--- src/rtl/control_fsm_if.sv ---
// Handshake and strobe bundle between the CoreTech main control FSM and its datapath.
// The slave modport is the controller side; master is the datapath/memory side.
interface control_fsm_if;
    logic        i_Start;
    logic [15:0] i_Instr;
    logic        i_MemReady;
    logic        i_Zero;

    logic        o_MemRead;
    logic        o_MemWrite;
    logic        o_IorD;
    logic        o_IRWrite;
    logic        o_PCInc;
    logic        o_PCLoad;
    logic [1:0]  o_ALUOp;
    logic        o_ALUSrc;
    logic        o_RegWrite;
    logic        o_MemToReg;
    logic        o_Illegal;
    logic        o_Halted;
    logic [15:0] o_InstrCount;

    modport master (
        output i_Start, i_Instr, i_MemReady, i_Zero,
        input  o_MemRead, o_MemWrite, o_IorD, o_IRWrite, o_PCInc, o_PCLoad,
               o_ALUOp, o_ALUSrc, o_RegWrite, o_MemToReg, o_Illegal, o_Halted,
               o_InstrCount
    );

    modport slave (
        input  i_Start, i_Instr, i_MemReady, i_Zero,
        output o_MemRead, o_MemWrite, o_IorD, o_IRWrite, o_PCInc, o_PCLoad,
               o_ALUOp, o_ALUSrc, o_RegWrite, o_MemToReg, o_Illegal, o_Halted,
               o_InstrCount
    );
endinterface

--- src/rtl/control_fsm.sv ---
// Multi-cycle main control FSM: fetch/decode/exec/mem/writeback sequencing with a
// ready handshake on memory, plus a 16-bit retired-instruction counter.
module control_fsm (
    input  logic        i_clk,
    input  logic        i_rst,
    control_fsm_if.slave bus
);
    typedef enum logic [2:0] {
        S_IDLE,
        S_FETCH,
        S_DECODE,
        S_EXEC,
        S_MEM,
        S_WB,
        S_HALT
    } state_t;

    state_t      state_q, state_d;
    logic [15:0] count_q;
    logic        retire;

    logic [3:0]  opcode;
    logic        is_alu, is_load, is_store, is_beq, is_halt, is_illegal;
    logic        unused_instr;

    assign opcode       = bus.i_Instr[15:12];
    assign unused_instr = ^bus.i_Instr[11:0];
    assign is_alu       = (opcode[3:2] == 2'b00);
    assign is_load      = (opcode == 4'b0100);
    assign is_store     = (opcode == 4'b0101);
    assign is_beq       = (opcode == 4'b0110);
    assign is_halt      = (opcode == 4'b1111);
    assign is_illegal   = !(is_alu || is_load || is_store || is_beq || is_halt);

    always_ff @(posedge i_clk) begin
        if (i_rst) begin
            state_q <= S_IDLE;
            count_q <= '0;
        end else begin
            state_q <= state_d;
            if (retire)
                count_q <= count_q + 16'd1;
        end
    end

    assign bus.o_InstrCount = count_q;

    always_comb begin
        state_d        = state_q;
        retire         = 1'b0;
        bus.o_MemRead  = 1'b0;
        bus.o_MemWrite = 1'b0;
        bus.o_IorD     = 1'b0;
        bus.o_IRWrite  = 1'b0;
        bus.o_PCInc    = 1'b0;
        bus.o_PCLoad   = 1'b0;
        bus.o_ALUOp    = 2'b00;
        bus.o_ALUSrc   = 1'b0;
        bus.o_RegWrite = 1'b0;
        bus.o_MemToReg = 1'b0;
        bus.o_Illegal  = 1'b0;
        bus.o_Halted   = 1'b0;

        case (state_q)
            S_IDLE: begin
                if (bus.i_Start)
                    state_d = S_FETCH;
            end
            S_FETCH: begin
                bus.o_MemRead = 1'b1;
                if (bus.i_MemReady) begin
                    bus.o_IRWrite = 1'b1;
                    bus.o_PCInc   = 1'b1;
                    state_d       = S_DECODE;
                end
            end
            S_DECODE: begin
                if (is_halt)
                    state_d = S_HALT;
                else if (is_illegal) begin
                    bus.o_Illegal = 1'b1;
                    state_d       = S_FETCH;
                end else
                    state_d = S_EXEC;
            end
            S_EXEC: begin
                // ADD/SUB/AND/OR opcodes carry their ALU class in the low two bits.
                if (is_alu) begin
                    bus.o_ALUOp = opcode[1:0];
                    state_d     = S_WB;
                end else if (is_load || is_store) begin
                    bus.o_ALUSrc = 1'b1;
                    state_d      = S_MEM;
                end else begin
                    bus.o_ALUOp  = 2'b01;
                    bus.o_PCLoad = bus.i_Zero;
                    retire       = 1'b1;
                    state_d      = S_FETCH;
                end
            end
            S_MEM: begin
                bus.o_IorD     = 1'b1;
                bus.o_ALUSrc   = 1'b1;
                bus.o_MemRead  = is_load;
                bus.o_MemWrite = is_store;
                if (bus.i_MemReady) begin
                    if (is_load)
                        state_d = S_WB;
                    else begin
                        retire  = 1'b1;
                        state_d = S_FETCH;
                    end
                end
            end
            S_WB: begin
                bus.o_RegWrite = 1'b1;
                bus.o_MemToReg = is_load;
                retire         = 1'b1;
                state_d        = S_FETCH;
            end
            S_HALT: begin
                bus.o_Halted = 1'b1;
            end
            default: state_d = S_IDLE;
        endcase
    end
endmodule

--- src/flat_wrapper.sv ---
// flat-port wrapper written by rule: the top's interface ports become plain ports
module control_fsm_flat 
  (i_clk, i_rst, bus_i_Start, bus_i_Instr, bus_i_MemReady, bus_i_Zero, bus_o_MemRead, bus_o_MemWrite, bus_o_IorD, bus_o_IRWrite, bus_o_PCInc, bus_o_PCLoad, bus_o_ALUOp, bus_o_ALUSrc, bus_o_RegWrite, bus_o_MemToReg, bus_o_Illegal, bus_o_Halted, bus_o_InstrCount);
  control_fsm_if bus_i ();
  input  logic i_clk;
  input  logic i_rst;
  input wire logic [$bits(bus_i.i_Start)-1:0] bus_i_Start;
  input wire logic [$bits(bus_i.i_Instr)-1:0] bus_i_Instr;
  input wire logic [$bits(bus_i.i_MemReady)-1:0] bus_i_MemReady;
  input wire logic [$bits(bus_i.i_Zero)-1:0] bus_i_Zero;
  output wire logic [$bits(bus_i.o_MemRead)-1:0] bus_o_MemRead;
  output wire logic [$bits(bus_i.o_MemWrite)-1:0] bus_o_MemWrite;
  output wire logic [$bits(bus_i.o_IorD)-1:0] bus_o_IorD;
  output wire logic [$bits(bus_i.o_IRWrite)-1:0] bus_o_IRWrite;
  output wire logic [$bits(bus_i.o_PCInc)-1:0] bus_o_PCInc;
  output wire logic [$bits(bus_i.o_PCLoad)-1:0] bus_o_PCLoad;
  output wire logic [$bits(bus_i.o_ALUOp)-1:0] bus_o_ALUOp;
  output wire logic [$bits(bus_i.o_ALUSrc)-1:0] bus_o_ALUSrc;
  output wire logic [$bits(bus_i.o_RegWrite)-1:0] bus_o_RegWrite;
  output wire logic [$bits(bus_i.o_MemToReg)-1:0] bus_o_MemToReg;
  output wire logic [$bits(bus_i.o_Illegal)-1:0] bus_o_Illegal;
  output wire logic [$bits(bus_i.o_Halted)-1:0] bus_o_Halted;
  output wire logic [$bits(bus_i.o_InstrCount)-1:0] bus_o_InstrCount;
  assign bus_i.i_Start = bus_i_Start;
  assign bus_i.i_Instr = bus_i_Instr;
  assign bus_i.i_MemReady = bus_i_MemReady;
  assign bus_i.i_Zero = bus_i_Zero;
  assign bus_o_MemRead = bus_i.o_MemRead;
  assign bus_o_MemWrite = bus_i.o_MemWrite;
  assign bus_o_IorD = bus_i.o_IorD;
  assign bus_o_IRWrite = bus_i.o_IRWrite;
  assign bus_o_PCInc = bus_i.o_PCInc;
  assign bus_o_PCLoad = bus_i.o_PCLoad;
  assign bus_o_ALUOp = bus_i.o_ALUOp;
  assign bus_o_ALUSrc = bus_i.o_ALUSrc;
  assign bus_o_RegWrite = bus_i.o_RegWrite;
  assign bus_o_MemToReg = bus_i.o_MemToReg;
  assign bus_o_Illegal = bus_i.o_Illegal;
  assign bus_o_Halted = bus_i.o_Halted;
  assign bus_o_InstrCount = bus_i.o_InstrCount;
  control_fsm u_core (.i_clk(i_clk), .i_rst(i_rst), .bus(bus_i));
endmodule
--- config.mk ---
export PLATFORM = ihp-sg13g2
export DESIGN_NAME = control_fsm_flat
export DESIGN_NICKNAME = d
export VERILOG_FILES = /design/src/rtl/control_fsm_if.sv /design/src/rtl/control_fsm.sv /design/src/flat_wrapper.sv
export SDC_FILE = /design/constraint.sdc
export NUM_CORES = 1
export LEC_CHECK = 0
export ABC_CLOCK_PERIOD_IN_PS = 1700
export BUFFER_PORTS_ARGS = -buffer_cell sg13g2_buf_2
export CORE_UTILIZATION = 51
export DETAILED_ROUTE_END_ITERATION = 8
export GPL_TIMING_DRIVEN = 0
export PLACE_DENSITY = 0.81
export SYNTH_ARGS = -nofsm -noshare
export SYNTH_HDL_FRONTEND = slang
export SYNTH_SLANG_ARGS = --single-unit
--- constraint.sdc ---
create_clock -name i_clk -period 1.7 [get_ports i_clk]
set_input_delay 0.34 -clock i_clk [delete_from_list [all_inputs] [get_ports i_clk]]
set_output_delay 0.34 -clock i_clk [all_outputs]
set_load 0.01 [all_outputs]
==> results of run 1 <==
## metal layers
layer / up-vias / track usage, % / wire [um] / share of wire (%)
Metal4: 0 / 0 / 155 / 3.2
Metal3: 51 / 8.91 / 1830 / 38
Metal1: 694 / - / - / -
Metal5: - / 0 / 0 / 0
Metal2: 578 / 18.4 / 2820 / 59
## power breakdown
group / internal, uW / switching [uW]
Clock: 60.3 / 93.9
Combinational: 66.1 / 86.1
Sequential: 618 / 5.92
Total: 744 / 186
## state kept, by name, summed over array words and instances, names as in the netlist
register	count
u_core.bus.o_InstrCount	16
u_core.state_q	3
## kinds of logic (layout without fill, tap and decap cells)
| kind of cell | count (synthesis) | after routing | synth area share [%] |
|---|---|---|---|
| AND/OR/NAND/NOR | 71 | 71 | 31.6 |
| AO/OA/AOI/OAI | 43 | 43 | 17.9 |
| XOR/XNOR | 4 | 4 | 2.58 |
| flip-flops | 19 | 19 | 41.4 |
| other | 1 | 19 | 0.323 |
| buffers and inverters | 18 | 72 | 6.13 |
## stage by stage
stage	utilization [%]	std cells	TNS [ps]	hold slack (ps)	worst slack, ps
floorplan	-	174	0	316	475
global placement	64.2	211	0	303	194
detailed placement	65.4	218	-124	317	-51.4
CTS	66.8	225	0	335	41.8
global route	67.5	228	-20.5	360	-15.9
finish	67.5	228	0	326	147
## worst max-delay path, cell delays in order, from the launching register on
cell	delay, ps
dfrbpq_1	220
buf_1	110
buf_2	130
nor2b_2	150
nand2_1	110
inv_1	70
and4_1	160
buf_2	80
## worst max path at each step
| stage | from | end | slack [ps] | depth (start not counted) |
|---|---|---|---|---|
| after floorplan | bus_i_Instr[13] | u_core.bus.o_InstrCount[11] | 470 | 6 |
| after detailed placement | u_core.state_q[0] | u_core.bus.o_InstrCount[11] | -50 | 9 |
| final | u_core.state_q[2] | bus_o_MemWrite | 150 | 7 |
| after CTS | u_core.state_q[2] | bus_o_MemWrite | 40 | 7 |
| after global placement | bus_i_Instr[13] | u_core.bus.o_InstrCount[11] | 190 | 7 |
| after global routing | u_core.state_q[0] | u_core.bus.o_InstrCount[11] | -20 | 9 |
## layout by cell type, fill, tap and decap left out, drive strengths merged
cell / instances
buf: 61
a21oi: 20
o21ai: 20
dfrbpq: 19
tiehi: 19
or3: 12
inv: 11
nand2: 10
nor2: 10
nand3: 7
nor3: 5
nand2b: 4
nor4: 4
nand4: 4
nand3b: 3
and2: 3
xnor2: 3
and4: 3
nor2b: 3
a21o: 2
or2: 1
xor2: 1
a221oi: 1
and3: 1
or4: 1
## cell type report
cell class | instances | area, um2
fillers | 243 | 1370
multi-input cells | 118 | 1180
flip-flops and latches | 19 | 931
repair buffers | 48 | 419
tie cells | 19 | 138
plain buffers | 8 | 83.5
inverters | 10 | 54.4
clock buffers | 5 | 45.4
clock inverters | 1 | 5.44
## repair_timing
item,CTS,global route
setup buffers,1,3
setup endpoints to repair,6,7
resized for setup,0,3
pin swaps,1,2
==> results.yml, run 1 <==
floorplanning:
  core_mm2: 0.00423
  io_pins: 50
  dieWidth_um: 101
  rows: 17
  die_h_um: 101
  initial_utilization_pct: 53.2
  nWellTaps: 0
  die-area_mm2: 0.0103
min_path:
  hold_depth: 2
  hold_path.class: "reg2reg"
  hold_end: "u_core.bus.o_InstrCount[15]"
  holdCritStartpoint: "u_core.bus.o_InstrCount[15]"
routing:
  drt_wl_total_um: 4810
  post_drt_wl_per_cell_um: 21.1
  postRouteAntennaNets: 0
  firstDrtPassIters: 4
  drtIter0Drc: 64
  vias: 1323
  drc_errors: 0
  routed_via_density: 5.80
placed_design:
  place_congestion: 0.489
  dp_hpwl_um: 3880
  portBuffers: 37
  post_dp_cell_area_mm2: 0.00277
layout:
  syn2layout_area_growth_pct: 26.9
  final_area_mm2: 0.00285
  drive_gt1_share_pct: 23.2
  diodes: 0
  nets: 250
timing:
  tightestPinTransition_ps: 304
  fin_skew_ps: 6.48
  slew_violations: 0
  max_freq_ghz: 0.644
  finalSetupViolCount: 0
  min_period_ps: 1550
  hold_viol: 0
  drv_fanout: 0
  slew_headroom_pct: 87.9
  fin_crit_sh_pct: 91.3
synthesis:
  synth_top_flop_cell: "dfrbpq_1"
  yosysTopAreaCell: "dfrbpq_1"
  yosys_warnings: 1
  synth_top_area_share_pct: 41.4
  yosysSeqAreaShare_pct: 41.4
  yosys_register_bits: 19
  synth_cell_types: 29
  synth_area_per_cell_um2: 14.4
  synthCells: 156
  syn-cell-area_mm2: 0.00225
  synth_area_leaders: "dfrbpq_1 41%, a21oi_1 8.1%, o21ai_1 8.1%, or3_1 4.0%, nand2_1 3.2%"
  synthTopCellsByCount: "20 x a21oi_1, 20 x o21ai_1, 19 x dfrbpq_1"
worst_setup_path:
  critPathMaxFanout: 8
  start_kind: "register"
  r2r_start: "u_core.state_q[0]"
  crit_required_ps: 1360
  worstRegToRegCells: 9
  path_class: "reg2out"
  rrSetupSlack_ps: 160
  cp.arrival_ps: 1210
  r2r-end: "u_core.bus.o_InstrCount[3]"
  critical_path.endpoint_type: "primary output"
status:
  outcome: "complete, no violations"
cts:
  cts.sinks: 19
  path_clk_slew_ps: 60
  cts_tree: "built"
  cts_root_buf: "buf_2"
  cts_buffers: 5
  htreeDepth: 2
  cts_buffer_depth: 2
  clk_latency_ps: 190
  holdBufCountCts: 0
power_and_ir_drop:
  total_power_uw: 930
  powerDensity_mw_per_mm2: 326
  power.leakage_uw: 0.0950
  ir_drop_mv: 2.92
flow_run:
  cap_violations: 0
global_routing:
  antenna_found_initial: 0
  grt_pass1_wl_um: 7620
  gr-total-overflow: 0
  grt_usage_pct: 6.50
  grt_pass1_vias: 1246
  grt_max_degree: 9
No activity file was read; power rests on OpenSTA's default activity.
==> inputs of run 2 (changes only) <==
--- a/config.mk
+++ b/config.mk
@@ -5,9 +5,10 @@
 export SDC_FILE = /design/constraint.sdc
 export NUM_CORES = 1
 export LEC_CHECK = 0
-export ABC_CLOCK_PERIOD_IN_PS = 1700
 export BUFFER_PORTS_ARGS = -buffer_cell sg13g2_buf_2
+export CORE_ASPECT_RATIO = 0.9
 export CORE_UTILIZATION = 51
+export CTS_CLUSTER_DIAMETER = 40
 export DETAILED_ROUTE_END_ITERATION = 8
 export GPL_TIMING_DRIVEN = 0
 export PLACE_DENSITY = 0.81
==> run 2 against run 1 <==
Effect of this change:
- clock power is 36% higher
- utilization is 0.91 points higher
- non-clock buffer count stayed put
- worst hold slack worse by 1.4 ps
- die area hardly changed
- sequential power hardly changed
- sequential share of layout area is 0.31 points lower
- flip-flop and latch count stayed put
- routed wire length hardly changed
- register-to-register slack better by 30 ps
- final area is 0.95% higher
- worst setup slack worse by 11 ps
- critical path type unchanged
- largest power group unchanged
- highest routed layer unchanged
==> results.yml, run 2 (same netlist as run 1, synthesis figures left out) <==
timing:
  finalSetupViolCount: 0
  drv_fanout: 0
  hold_viol: 0
  max_freq_ghz: 0.639
  min_period_ps: 1560
  tightestPinTransition_ps: 296
  rsz0062_at_grt: "false"
  fin_ws_ps: 136
  fin_crit_sh_pct: 92.0
  slew_violations: 0
  fin_skew_ps: 8.04
  fin_setup_tns_ps: 0
  slew_headroom_pct: 88.2
cts:
  cts_buffer_depth: 2
  cts_buffers: 5
  cts_root_buf: "buf_4"
  htreeDepth: 2
  path_clk_slew_ps: 50
  clk_latency_ps: 190
  holdBufCountCts: 0
  cts.sinks: 19
  cts_tree: "built"
floorplanning:
  io_pins: 50
  rows: 16
  die_h_um: 98.0
  dieWidth_um: 105
  initial_utilization_pct: 53.4
  nWellTaps: 0
  core_mm2: 0.00421
  die-area_mm2: 0.0103
layout:
  nets: 250
  final_cell_mix: "40 x buf_2, 20 x a21oi_1, 20 x o21ai_1, 19 x dfrbpq_1, 19 x tiehi"
  syn2layout_area_growth_pct: 28.1
  fill_cells: 229
  drive_gt1_share_pct: 23.2
  largest_reg_flops: 16
  diodes: 0
  final_common_cell: "buf_2"
  stdcell_count: 228
placed_design:
  portBuffers: 37
  pre_cts_slack_ps: -2.70
  place_congestion: 0.491
  dp.cells: 218
  dp_hpwl_um: 3820
power_and_ir_drop:
  power.leakage_uw: 0.0954
  powerDensity_mw_per_mm2: 343
  ir_drop_mv: 4.11
  total_power_uw: 987
global_routing:
  grt_max_degree: 9
  grt_usage_pct: 6.74
  gr-total-overflow: 0
  grt_pass1_wl_um: 7700
  grt_pass1_vias: 1250
  antenna_found_initial: 0
routing:
  routed_via_density: 5.61
  drtIter0Drc: 81
  post_drt_wl_per_cell_um: 21.1
  vias: 1280
  postRouteAntennaNets: 0
  firstDrtPassIters: 4
  drc_errors: 0
  wl_metal2_um: 2810
  dr_wl_metal4_um: 126
  wl_metal3_um: 1870
  drt_wl_total_um: 4810
worst_setup_path:
  cp_common_cell: "buf_2"
  slowest_stage: "dfrbpq_1"
  path_class: "reg2out"
  worstPathCellList: "buf_1 > buf_2 > nor2b_2 > nand2_1 > inv_1 > and4_1 > buf_2"
  start_kind: "register"
  crit_required_ps: 1360
  cp.arrival_ps: 1220
  rrSetupSlack_ps: 190
  slowest_delay_ps: 220
  critPathMaxFanout: 8
  critical_path.endpoint_type: "primary output"
status:
  outcome: "complete, no violations"
min_path:
  hold_path.class: "reg2reg"
flow_run:
  cap_violations: 0
==> run 2: area by class of cell <==
cell class / instances / area, um2 / share of cell area (%)
multi-input combinational: 118 / 1180 / 40.8
sequential: 19 / 931 / 32.3
timing repair buffer: 48 / 419 / 14.6
tie: 19 / 138 / 4.79
buffer: 8 / 83.5 / 2.90
clock buffer: 5 / 72.6 / 2.52
inverter: 10 / 54.4 / 1.89
clock inverter: 1 / 5.44 / 0.189
==> run 2: metrics by stage <==
step / area [um2] / utilization [%] / hold slack (ps)
after floorplan: 2380 / - / 316
after global placement: 2710 / 64.5 / 302
after detailed placement: 2770 / 65.7 / 320
after CTS: 2840 / 67.5 / 331
after global routing: 2880 / 68.4 / 363
final: 2880 / 68.4 / 324
==> run 2: routing by layer <==
layer	global-route usage (%)	share of wire [%]
Metal5	0	0
Metal4	0	2.6
Metal3	9.34	39
Metal2	18.9	58
==> run 2: worst paths after layout <==
path                               startpoint                     endpoint  cells after the start
hold / removal    u_core.bus.o_InstrCount[15]  u_core.bus.o_InstrCount[15]                      2
setup / recovery            u_core.state_q[2]               bus_o_MemWrite                      7
setup reg to reg            u_core.state_q[1]   u_core.bus.o_InstrCount[7]                      9
hold reg to reg   u_core.bus.o_InstrCount[15]  u_core.bus.o_InstrCount[15]                      2
==> run 2: worst max-delay path: cells and delay by family, from the launching register on <==
kind                   cells  cell delay, ps
DFF                        1             220
and+or+nand+nor            3             430
buffers and inverters      4             380
==> run 2: what timing repair did <==
item                                    in CTS  in global routing
endpoints found under the setup margin       0                  7
setup buffers                                0                  4
gates resized for setup                      0                  3
==> run 2: where the power goes <==
group | switching [uW] | internal (uW)
registers | 5.57 | 621
clock network | 101 | 110
logic | 83.6 | 66.3
total | 190 | 797
